### config.mk
export PLATFORM = ihp-sg13g2
export DESIGN_NAME = ball_motion_ctrl_flat
export DESIGN_NICKNAME = d
export VERILOG_FILES = /design/src/rtl/ball_motion_ctrl_if.sv /design/src/rtl/ball_motion_ctrl.sv /design/src/flat_wrapper.sv
export SDC_FILE = /design/constraint.sdc
export NUM_CORES = 1
export LEC_CHECK = 0
export BUFFER_PORTS_ARGS = -buffer_cell sg13g2_buf_2
export CAP_MARGIN = 20
export CELL_PAD_IN_SITES_DETAIL_PLACEMENT = 2
export CELL_PAD_IN_SITES_GLOBAL_PLACEMENT = 2
export CORE_UTILIZATION = 36
export DETAILED_ROUTE_END_ITERATION = 8
export GPL_ROUTABILITY_DRIVEN = 0
export PLACE_DENSITY = 0.9
export SYNTH_ARGS = -nofsm -noshare
export SYNTH_HDL_FRONTEND = slang
export SYNTH_SLANG_ARGS = --single-unit
### constraint.sdc
create_clock -name clk_25MHz -period 2.2 [get_ports clk_25MHz]
set_input_delay 0.44 -clock clk_25MHz [delete_from_list [all_inputs] [get_ports clk_25MHz]]
set_output_delay 0.44 -clock clk_25MHz [all_outputs]
set_load 0.1 [all_outputs]
### src/rtl/ball_motion_ctrl_if.sv
// ball_motion_ctrl_if: scan-position / collision inputs and ball state outputs.
// Ports (master = video/collision side, slave = ball_motion_ctrl):
//   x_pixel, y_pixel, collision_detected -> slave; is_hit_area, ball_x, ball_y,
//   hit_pulse, hit_count, cooldown_active -> master.
interface ball_motion_ctrl_if;
  logic [9:0] x_pixel;
  logic [9:0] y_pixel;
  logic       collision_detected;
  logic       is_hit_area;
  logic [9:0] ball_x;
  logic [9:0] ball_y;
  logic       hit_pulse;
  logic [7:0] hit_count;
  logic       cooldown_active;

  modport master (
    output x_pixel, y_pixel, collision_detected,
    input  is_hit_area, ball_x, ball_y, hit_pulse, hit_count, cooldown_active
  );

  modport slave (
    input  x_pixel, y_pixel, collision_detected,
    output is_hit_area, ball_x, ball_y, hit_pulse, hit_count, cooldown_active
  );
endinterface

### src/rtl/ball_motion_ctrl.sv
// ball_motion_ctrl: bouncing-ball position, direction, hit scoring and hit cooldown.
// Ports: clk_25MHz (pixel clock), reset (sync, active-high), io (slave modport):
//   scan position + collision flag in; hit-area flag, ball position, hit strobe/score, cooldown flag out.
// Latency: state moves once per frame, on the cycle the scan sits at (0, SCREEN_H); is_hit_area is combinational.
module ball_motion_ctrl #(
  parameter int SCREEN_W        = 640,
  parameter int SCREEN_H        = 480,
  parameter int BALL_SIZE       = 20,
  parameter int SPEED           = 4,
  parameter int COOLDOWN_FRAMES = 15,
  parameter int X_INIT          = 310,
  parameter int Y_INIT          = 230
) (
  input logic               clk_25MHz,
  input logic               reset,
  ball_motion_ctrl_if.slave io
);

  typedef enum logic {MOVE = 1'b0, COOLDOWN = 1'b1} state_t;

  localparam int X_MAX = SCREEN_W - BALL_SIZE;
  localparam int Y_MAX = SCREEN_H - BALL_SIZE;
  localparam int CNT_W = (COOLDOWN_FRAMES < 2) ? 1 : $clog2(COOLDOWN_FRAMES + 1);

  state_t             state_q, state_d;
  logic [CNT_W-1:0]   cnt_q, cnt_d;
  logic               hit_latch_q, hit_latch_d;
  logic               hit_pulse_q, hit_pulse_d;
  logic [7:0]         hit_count_q, hit_count_d;
  logic [9:0]         ball_x_q, ball_x_d;
  logic [9:0]         ball_y_q, ball_y_d;
  logic               dir_x_q, dir_x_d;
  logic               dir_y_q, dir_y_d;

  logic               frame_tick;
  logic               coll_move;
  logic               hit;
  logic               dir_x_h, dir_y_h;
  logic signed [10:0] cand_x, cand_y;
  logic [10:0]        x_end, y_end;

  // Frame boundary: first pixel of the first blanking line below active video.
  assign frame_tick = (io.x_pixel == 10'd0) && (io.y_pixel == 10'(SCREEN_H));

  // 11-bit end coordinates so ball_x + BALL_SIZE cannot wrap.
  assign x_end = {1'b0, ball_x_q} + 11'(BALL_SIZE);
  assign y_end = {1'b0, ball_y_q} + 11'(BALL_SIZE);

  assign io.is_hit_area = (io.x_pixel >= ball_x_q) && ({1'b0, io.x_pixel} < x_end) &&
                          (io.y_pixel >= ball_y_q) && ({1'b0, io.y_pixel} < y_end);

  assign io.ball_x          = ball_x_q;
  assign io.ball_y          = ball_y_q;
  assign io.hit_pulse       = hit_pulse_q;
  assign io.hit_count       = hit_count_q;
  assign io.cooldown_active = (state_q == COOLDOWN);

  always_comb begin
    state_d     = state_q;
    cnt_d       = cnt_q;
    hit_latch_d = hit_latch_q;
    hit_pulse_d = 1'b0;
    hit_count_d = hit_count_q;
    ball_x_d    = ball_x_q;
    ball_y_d    = ball_y_q;
    dir_x_d     = dir_x_q;
    dir_y_d     = dir_y_q;
    dir_x_h     = dir_x_q;
    dir_y_h     = dir_y_q;
    cand_x      = '0;
    cand_y      = '0;

    // Collisions only count while moving; in COOLDOWN they never reach the latch.
    coll_move = io.collision_detected && (state_q == MOVE);
    // A collision on the tick cycle itself is consumed by that same tick.
    hit       = hit_latch_q || coll_move;

    if (coll_move) begin
      hit_latch_d = 1'b1;
    end

    if (frame_tick) begin
      hit_latch_d = 1'b0;

      case (state_q)
        MOVE: begin
          if (hit) begin
            dir_x_h     = ~dir_x_q;
            dir_y_h     = ~dir_y_q;
            hit_pulse_d = 1'b1;
            if (hit_count_q != 8'hFF) begin
              hit_count_d = hit_count_q + 8'd1;
            end
            cnt_d   = CNT_W'(COOLDOWN_FRAMES);
            state_d = COOLDOWN;
          end
        end
        COOLDOWN: begin
          // Leave on the tick that brings the counter to zero.
          if (cnt_q <= CNT_W'(1)) begin
            cnt_d   = '0;
            state_d = MOVE;
          end else begin
            cnt_d = cnt_q - CNT_W'(1);
          end
        end
        default: state_d = MOVE;
      endcase

      // Step uses the post-hit direction; walls may then reverse it again.
      cand_x = dir_x_h ? $signed({1'b0, ball_x_q}) + $signed(11'(SPEED))
                       : $signed({1'b0, ball_x_q}) - $signed(11'(SPEED));
      cand_y = dir_y_h ? $signed({1'b0, ball_y_q}) + $signed(11'(SPEED))
                       : $signed({1'b0, ball_y_q}) - $signed(11'(SPEED));

      dir_x_d  = dir_x_h;
      ball_x_d = cand_x[9:0];
      if (cand_x < 11'sd0) begin
        ball_x_d = 10'd0;
        dir_x_d  = 1'b1;
      end else if (cand_x > $signed(11'(X_MAX))) begin
        ball_x_d = 10'(X_MAX);
        dir_x_d  = 1'b0;
      end

      dir_y_d  = dir_y_h;
      ball_y_d = cand_y[9:0];
      if (cand_y < 11'sd0) begin
        ball_y_d = 10'd0;
        dir_y_d  = 1'b1;
      end else if (cand_y > $signed(11'(Y_MAX))) begin
        ball_y_d = 10'(Y_MAX);
        dir_y_d  = 1'b0;
      end
    end
  end

  // Reset has priority over any tick or pending hit in the same cycle.
  always_ff @(posedge clk_25MHz) begin
    if (reset) begin
      state_q     <= MOVE;
      cnt_q       <= '0;
      hit_latch_q <= 1'b0;
      hit_pulse_q <= 1'b0;
      hit_count_q <= 8'd0;
      ball_x_q    <= 10'(X_INIT);
      ball_y_q    <= 10'(Y_INIT);
      dir_x_q     <= 1'b1;
      dir_y_q     <= 1'b1;
    end else begin
      state_q     <= state_d;
      cnt_q       <= cnt_d;
      hit_latch_q <= hit_latch_d;
      hit_pulse_q <= hit_pulse_d;
      hit_count_q <= hit_count_d;
      ball_x_q    <= ball_x_d;
      ball_y_q    <= ball_y_d;
      dir_x_q     <= dir_x_d;
      dir_y_q     <= dir_y_d;
    end
  end

endmodule
### src/flat_wrapper.sv
// flat-port wrapper written by rule: the top's interface ports become plain ports
module ball_motion_ctrl_flat 
#(
  parameter int SCREEN_W        = 640,
  parameter int SCREEN_H        = 480,
  parameter int BALL_SIZE       = 20,
  parameter int SPEED           = 4,
  parameter int COOLDOWN_FRAMES = 15,
  parameter int X_INIT          = 310,
  parameter int Y_INIT          = 230
)
  (clk_25MHz, reset, io_x_pixel, io_y_pixel, io_collision_detected, io_is_hit_area, io_ball_x, io_ball_y, io_hit_pulse, io_hit_count, io_cooldown_active);
  ball_motion_ctrl_if io_i ();
  input logic clk_25MHz;
  input logic reset;
  input wire logic [$bits(io_i.x_pixel)-1:0] io_x_pixel;
  input wire logic [$bits(io_i.y_pixel)-1:0] io_y_pixel;
  input wire logic [$bits(io_i.collision_detected)-1:0] io_collision_detected;
  output wire logic [$bits(io_i.is_hit_area)-1:0] io_is_hit_area;
  output wire logic [$bits(io_i.ball_x)-1:0] io_ball_x;
  output wire logic [$bits(io_i.ball_y)-1:0] io_ball_y;
  output wire logic [$bits(io_i.hit_pulse)-1:0] io_hit_pulse;
  output wire logic [$bits(io_i.hit_count)-1:0] io_hit_count;
  output wire logic [$bits(io_i.cooldown_active)-1:0] io_cooldown_active;
  assign io_i.x_pixel = io_x_pixel;
  assign io_i.y_pixel = io_y_pixel;
  assign io_i.collision_detected = io_collision_detected;
  assign io_is_hit_area = io_i.is_hit_area;
  assign io_ball_x = io_i.ball_x;
  assign io_ball_y = io_i.ball_y;
  assign io_hit_pulse = io_i.hit_pulse;
  assign io_hit_count = io_i.hit_count;
  assign io_cooldown_active = io_i.cooldown_active;
  ball_motion_ctrl #(.SCREEN_W(SCREEN_W), .SCREEN_H(SCREEN_H), .BALL_SIZE(BALL_SIZE), .SPEED(SPEED), .COOLDOWN_FRAMES(COOLDOWN_FRAMES), .X_INIT(X_INIT), .Y_INIT(Y_INIT)) u_core (.clk_25MHz(clk_25MHz), .reset(reset), .io(io_i));
endmodule
==> results of run 1 <==
-- per-stage QoR --
step / hold WS (ns) / instance area, um^2 / instances / utilization, % / total power (W)
after floorplan: 0.281 / 6510 / 522 / - / 0.000895
after global placement: 0.296 / 6600 / 555 / 39.3 / 0.000921
after detailed placement: 0.317 / 6600 / 555 / 39.3 / 0.000927
after CTS: 0.329 / 6840 / 575 / 40.8 / 0.00126
after global routing: 0.346 / 6890 / 579 / 41.1 / 0.00131
final: 0.327 / 6890 / 579 / 41.1 / 0.00126
-- cell usage after synthesis, types with 3 or more instances --
cell type	count	area (um^2)
a21o_1	12	152
a21oi_1	40	363
a21oi_2	4	58.1
a221oi_1	14	203
a22oi_1	4	43.4
and2_1	17	154
and3_1	4	50.8
and4_1	3	43.5
buf_1	20	145
buf_2	10	90.7
buf_4	7	102
buf_8	9	212
dfrbpq_1	34	1670
inv_1	18	98.0
inv_2	3	21.8
mux2_1	3	54.4
nand2_1	31	225
nand2b_1	16	145
nand3_1	18	163
nand3b_1	5	63.5
nand4_1	15	163
nor2_1	48	348
nor2b_1	17	154
nor3_1	24	218
nor3_2	5	81.6
nor4_1	9	98.0
o21ai_1	52	472
or2_1	8	72.6
or3_1	8	102
or4_1	5	72.6
xnor2_1	9	131
xor2_1	4	58.1
-- kinds of logic after synthesis --
kind of cell	after synthesis	synth area share, %
AND/OR/NAND/NOR	241	36.8
flip-flops	34	27.0
AO/OA/AOI/OAI	126	20.9
multiplexers	3	0.882
other	2	0.235
XOR/XNOR	13	3.06
buffers and inverters	68	11.1
-- power by group --
part | internal [W] | switching [W] | total, W
Combinational | 0.0000407 | 0.0000821 | 0.000123
Clock | 0.000163 | 0.000167 | 0.000330
Sequential | 0.000805 | 0.000000752 | 0.000805
Total | 0.00101 | 0.000249 | 0.00126
-- final cells by class --
class	count	area share (%)
clock buffers	10	2.00
repair buffers	88	11.9
flip-flops and latches	34	24.4
clock inverters	6	0.474
multi-input cells	383	55.6
inverters	21	1.74
tie cells	37	3.90
-- timing repair --
| item | CTS | global route |
|---|---|---|
| setup buffers | 4 | 4 |
| pin swaps | 7 | 8 |
| gates resized for setup | 2 | 5 |
| setup endpoints to repair | 1 | 1 |
-- worst paths after layout --
check / startpoint / slack [ns] / end
setup / recovery: io_y_pixel[3] / -0.17 / io_is_hit_area
hold / removal: u_core.hit_latch_q / 0.33 / u_core.hit_latch_q
setup reg to reg: u_core.io.ball_x[2] / 0.40 / u_core.io.ball_x[6]
hold reg to reg: u_core.hit_latch_q / 0.33 / u_core.hit_latch_q
-- registers in the layout, summed over array words and instances, names as in the netlist --
name                       count
u_core.hit_latch_q             1
u_core.dir_x_q                 1
u_core.io.ball_y               8
u_core.io.cooldown_active      1
u_core.io.hit_count            8
u_core.dir_y_q                 1
u_core.io.ball_x               9
u_core.io.hit_pulse            1
u_core.cnt_q                   4
-- worst register-to-register path, delay by kind of cell (launching register included) --
family / cells / stage delay, ns
AND/OR/NAND/NOR: 4 / 0.76
flip-flops: 1 / 0.23
AO/OA/AOI/OAI: 4 / 0.53
buffers and inverters: 1 / 0.18
-- placed cells by master (no fill, tap or decap), types with 12 or more instances in the layout --
cell type | synthesis | layout
a221oi_1 | 14 | 14
a21o_1 | 12 | 12
a21oi_1 | 40 | 40
buf_2 | 10 | 53
tiehi | 1 | 34
nand3_1 | 18 | 18
nor2b_1 | 17 | 15
dfrbpq_1 | 34 | 24
nand2b_1 | 16 | 15
nand2_1 | 31 | 30
nor3_1 | 24 | 23
and2_1 | 17 | 17
nand4_1 | 15 | 15
o21ai_1 | 52 | 52
nor2_1 | 48 | 47
inv_1 | 18 | 24
buf_1 | 20 | 33
-- layer usage --
| metal | vias to the layer above | routed length, um |
|---|---|---|
| Metal1 | 1870 | - |
| Metal4 | 0 | 657 |
| Metal3 | 98 | 6740 |
| Metal2 | 1755 | 9540 |
| Metal5 | - | 0 |
==> results.toml, run 1 <==
[outcome]
status = "complete, but fails checks"
violations = "setup timing"

[floorplan]
die_h_um = 166
start_util_pct = 36.8
num_rows = 34
dieArea_um2 = 27500
die_w_um = 166
core_area_um2 = 16800
tap_cells = 0
ios = 54

[sta]
fin_crit_ns = 2.37
setup_viol = 1
skew_ns = 0.00675
relSlewSlack_pct = 84.6
max_freq_ghz = 0.422
worst_slack_ns = -0.171
finalCritPeriodShare_pct = 108
worstMarginPinSlew_ns = 0.387
fanout_violations = 0
rsz0062_at_grt = "yes"
fin_tns_setup_ns = -0.171
final-hold-violation-count = 0
finalMaxSlewViolations = 0

[clocking]
clkLatencyLatePin_ns = 0.23
cts-root-buf = "buf_4"
cts_buffers = 9
clock_sink_count = 34
max-clock-path-buffers = 2
cts_tree = "done"
h-tree-depth = 3
cts_hold_buffers = 0
clk_pin_slew_ns = 0.04

[cells_and_area]
fillers = 1228
nNetsFinal = 597
seq_area_um2 = 1680
multi_input_area_um2 = 3830
num_antenna_cells = 0
synthToLayoutAreaGrowth_pct = 11.7
drive_gt1_share_pct = 17.4

[routing]
postRouteAntennaNets = 0
wl_per_cell_um = 29.2
first_pass_iters = 4
drtIter0Drc = 195
drt_drc_violations_left = 0
totalWireLength_um = 16900
routed_via_density = 6.43
vias = 3723

[min_path]
hold_depth = 2
hold_path_class = "reg -> reg"

[worst_setup_path]
crit_path_end_kind = "output pin"
path_class = "in -> out"
cp.buffers_inverters = 3
path_depth = 11
crit_required_ns = 1.76
reg2regPathDepth = 9
worst_path_max_delay_cell = "a221oi_1"
arrival_ns = 1.93
cp_cell_sequence = "buf_2 -> nand2b_1 -> nor2b_2 -> a221oi_1 -> buf_1 -> a21oi_1 -> o21ai_1 -> nand4_1 -> nand4_1 -> a221oi_1 -> buf_16"
crit_fanout = 6
cpPeakStageDelay_ns = 0.35
crit_family = "compound AO/OA/AOI/OAI gates"
worstSetupStartpointType = "primary input"

[power]
p_per_area_nw_per_um2 = 183
peakVddDrop_mv = 2.63
leakage_nw = 623

[grt]
grt.metal3_usage_pct = 11.8
grt_antenna_before_repair = 0
grt_max_degree = 9
grt_use_metal2_pct = 22.9
grt_usage_pct = 8.35
grt_util_metal4_pct = 0.115
grt_pass1_vias = 3917
busiest_layer = "Metal2"
grt-ovfl-total = 0
grt_pass1_wl_um = 27100

[synthesis]
synth_area_per_cell_um2 = 12.7
yosysUniqueCellTypes = 40
syn_area_um2 = 6170
ys.flop_type = "dfrbpq_1"
seq_area_frac_synth_pct = 27.0
synth_warnings = 1
ys_seq_elements = 34
synthCells = 487

[place]
portBuffers = 50
dp_hpwl_um = 13500
dpl_worst_slack_ns = -0.0760

[run]
cap_violations = 0
No activity file was read; power rests on OpenSTA's default activity.
==> run 2: changes to the inputs <==
- CORE_ASPECT_RATIO: default -> 0.5
==> results.toml, run 2 (synthesized netlist as in run 1, its figures left out) <==
[floorplan]
tap_cells = 0
start_util_pct = 36.8
die_w_um = 220
dieArea_um2 = 28100
die_h_um = 128
num_rows = 24
ios = 54
core_area_um2 = 16800

[grt]
grt_antenna_before_repair = 0
grt_pass1_wl_um = 27100
grt_pass1_vias = 3964
grt_usage_pct = 8.30
grt-ovfl-total = 0
grt_max_degree = 9

[worst_setup_path]
path_class = "in -> out"
crit_required_ns = 1.76
worstSetupStartpointType = "primary input"
crit_path_end_kind = "output pin"
arrival_ns = 1.81
crit_fanout = 5

[clocking]
cts-root-buf = "buf_8"
cts_tree = "done"
h-tree-depth = 3
clkLatencyLatePin_ns = 0.18
clk_pin_slew_ns = 0.03
cts_buffers = 9
clock_sink_count = 34
max-clock-path-buffers = 2

[routing]
vias = 3736
postRouteAntennaNets = 0
totalWireLength_um = 17200
drtIter0Drc = 185
first_pass_iters = 4
routed_via_density = 6.45
drt_drc_violations_left = 0
wl_per_cell_um = 29.7

[sta]
final-hold-violation-count = 0
whs_ns = 0.313
finalCritPeriodShare_pct = 102
worst_slack_ns = -0.0452
setup_viol = 1
skew_ns = 0.00288
max_freq_ghz = 0.445
fin_crit_ns = 2.25
fanout_violations = 0
finalMaxSlewViolations = 0
relSlewSlack_pct = 85.0
worstMarginPinSlew_ns = 0.376
rsz0062_at_grt = "yes"

[power]
p_seq_share_pct = 56.0
power_w = 0.00144
p_sw_w = 0.000282
peakVddDrop_mv = 5.87
p_int_w = 0.00116
clkPwrFrac_pct = 35.4
leakage_nw = 620
switching_share_pct = 19.5
p_comb_share_pct = 8.6
p_per_area_nw_per_um2 = 207

[place]
portBuffers = 50
placed_cells = 559
place_area_um2 = 6630
dp_hpwl_um = 13900

[cells_and_area]
synthToLayoutAreaGrowth_pct = 13.1
instances_no_fill = 579
final_area_um2 = 6980
final_core_util_pct = 41.6
final_cell_mix = "o21ai_1 (52), buf_2 (49), nor2_1 (47)"
largest_reg_flops = 9
num_antenna_cells = 0
mostFrequentLayoutCell = "o21ai_1"
nNetsFinal = 597
drive_gt1_share_pct = 16.8

[outcome]
violations = "setup timing"
status = "complete, but fails checks"

[min_path]
hold_path_class = "reg -> reg"

[run]
cap_violations = 0
run 2: cell count changes in the layout (fill, tap and decap cells not counted), moves of 3 or more:
cell / delta
buf_4: -9
buf_8: +10
buf_1: +3
buf_2: -4
run 2: cell type report:
| type | instances | area (um^2) |
|---|---|---|
| Clock buffer | 10 | 220 |
| Sequential cell | 34 | 1680 |
| Inverter | 21 | 120 |
| Clock inverter | 6 | 32.7 |
| Multi-Input combinational cell | 383 | 3830 |
| Fill cell | 1224 | 9790 |
| Tie cell | 37 | 269 |
| Timing Repair Buffer | 88 | 827 |
run 2: worst max-delay path, cell delays in order:
cell,delay [ns]
buf_16,0.05
nand2b_2,0.09
nand3b_1,0.09
a221oi_1,0.35
buf_1,0.15
a221oi_1,0.04
o21ai_1,0.12
nand4_1,0.13
nand4_1,0.08
a221oi_1,0.05
buf_2,0.12
buf_16,0.09
run 2: final timing paths:
check	startpoint	endpoint	slack, ns	cells after the start
hold reg to reg	u_core.hit_latch_q	u_core.hit_latch_q	0.31	2
setup reg to reg	u_core.io.ball_x[3]	u_core.io.ball_x[3]	0.35	10
setup / recovery	io_y_pixel[1]	io_is_hit_area	-0.05	12
hold / removal	u_core.hit_latch_q	u_core.hit_latch_q	0.31	2
run 2: metal layers:
| layer | wire length (um) | GRT usage (%) |
|---|---|---|
| Metal2 | 9390 | 21.7 |
| Metal3 | 7390 | 12.7 |
| Metal4 | 397 | 0 |
| Metal5 | 0 | 0 |
run 2: per-stage QoR:
step | setup slack [ns] | setup TNS, ns
after detailed placement | -0.0757 | -0.0757
after global placement | -0.0120 | -0.0120
after global routing | -0.160 | -0.160
final | -0.0452 | -0.0452
after floorplan | -0.280 | -0.280
after CTS | -0.0476 | -0.0476
run 2: power by group through the flow:
stage | combinational (W) | clock [W] | sequential (W)
after CTS | 0.000118 | 0.000525 | 0.000808
after detailed placement | 0.000113 | 0 | 0.000815
after global routing | 0.000136 | 0.000551 | 0.000808
after floorplan | 0.0000798 | 0 | 0.000815
after global placement | 0.000109 | 0 | 0.000815
final | 0.000124 | 0.000512 | 0.000808
run 2: timing repair:
action                                  in CTS  in global routing
cloned                                       0                  0
endpoints found under the setup margin       1                  1
pin swaps                                    7                  5
resized for setup                            4                  4
setup buffers                                2                  2
hold buffers                                 0                  0
==> run 3: changes to the inputs <==
- CORE_UTILIZATION: 36 -> 39
- PLACE_DENSITY: 0.9 -> 0.95
- TNS_END_PERCENT: default -> 100
- clock period: 2.2 -> 2.75 ns (I/O delays scaled with it)
==> results.toml, run 3 (synthesized netlist as in run 1, its figures left out) <==
[sta]
skew_ns = 0.00330
fin_crit_ns = 2.55
setup_viol = 0
rsz0062_at_grt = "no"
worstMarginPinSlew_ns = 0.382
fanout_violations = 0
finalMaxSlewViolations = 0
fin_tns_setup_ns = 0
final-hold-violation-count = 0
whs_ns = 0.315
max_freq_ghz = 0.392
relSlewSlack_pct = 84.8
finalCritPeriodShare_pct = 92.7

[routing]
routed_via_density = 6.44
vias = 3680
drt_drc_violations_left = 0
first_pass_iters = 4
drtIter0Drc = 197
postRouteAntennaNets = 0
wl_per_cell_um = 30.1
totalWireLength_um = 17200

[power]
power_w = 0.00114
p_per_area_nw_per_um2 = 169
leakage_nw = 545
peakVddDrop_mv = 1.63

[run]
cap_violations = 0

[worst_setup_path]
crit_path_end_kind = "output pin"
path_class = "in -> out"
crit_fanout = 5
worstSetupStartpointType = "primary input"
arrival_ns = 2.00
crit_required_ns = 2.20

[cells_and_area]
num_antenna_cells = 0
fillers = 1130
drive_gt1_share_pct = 14.5
nNetsFinal = 590
seq_area_um2 = 1670
mostFrequentLayoutCell = "o21ai_1"
multi_input_area_um2 = 3800
final_cell_mix = "o21ai_1 (52), buf_2 (50), nor2_1 (48)"
largest_reg_flops = 9
synthToLayoutAreaGrowth_pct = 10.1

[clocking]
clk_pin_slew_ns = 0.03
postCtsSetupRepairBufs = 0
cts-root-buf = "buf_8"
cts_hold_buffers = 0
postCtsResizedCells = 0
h-tree-depth = 3
max-clock-path-buffers = 2
clock_sink_count = 34
cts_buffers = 9
clkLatencyLatePin_ns = 0.18
cts_tree = "done"

[place]
portBuffers = 50
dp_hpwl_um = 13400

[floorplan]
num_rows = 23
ios = 54
core_area_um2 = 15400
die_w_um = 213
start_util_pct = 40.0
dieArea_um2 = 26400
die_h_um = 124
tap_cells = 0

[grt]
grt_pass1_wl_um = 27300
grt_usage_pct = 8.85
grt_max_degree = 9
grt_antenna_before_repair = 0
grt_pass1_vias = 3935
grt-ovfl-total = 0

[outcome]
status = "completed"

[min_path]
hold_path_class = "reg -> reg"
## run 3: changes by cell type in the layout (fill, tap and decap cells not counted), moves of 2 or more
| cell | change |
|---|---|
| dfrbpq_2 | -6 |
| dfrbpq_1 | +6 |
| buf_1 | -5 |
| buf_16 | -2 |
## run 3: layout make-up
class	instances	share of cell area [%]
multi-input cells	383	56.0
flip-flops and latches	34	24.6
repair buffers	81	9.99
tie cells	37	3.96
clock buffers	9	3.13
inverters	21	1.76
clock inverters	6	0.481
## run 3: worst max-delay path, stage by stage
cell	delay, ns
buf_2	0.07
nand2b_1	0.12
nand3b_1	0.10
a221oi_1	0.34
a21oi_1	0.19
o21ai_1	0.15
nand4_1	0.14
nand4_1	0.09
a221oi_1	0.05
buf_2	0.21
## run 3: layer usage
metal | GRT usage [%] | wire [um]
Metal5 | 0 | 0
Metal4 | 0.286 | 487
Metal3 | 13.0 | 7060
Metal2 | 23.3 | 9640
## run 3: power breakdown
part	internal (W)	switching [W]
Combinational	0.0000272	0.0000640
Clock	0.000247	0.000160
Sequential	0.000645	0.000000535
## run 3: path summary, 6_finish.rpt
| kind | start | end | slack, ns | cells after the start |
|---|---|---|---|---|
| min | u_core.hit_latch_q | u_core.hit_latch_q | 0.31 | 2 |
| min reg2reg | u_core.hit_latch_q | u_core.hit_latch_q | 0.31 | 2 |
| max | io_y_pixel[1] | io_is_hit_area | 0.20 | 10 |
| max reg2reg | u_core.io.ball_x[4] | u_core.io.ball_x[3] | 0.63 | 10 |
## run 3: per-stage QoR
stage	utilization, %	instances	setup WS, ns	cell area, um^2
floorplan	-	522	0.00267	6430
global placement	42.4	556	0.310	6540
detailed placement	42.4	556	0.193	6540
CTS	44.0	571	0.202	6790
global route	44.0	571	0.0613	6790
finish	44.0	571	0.201	6790
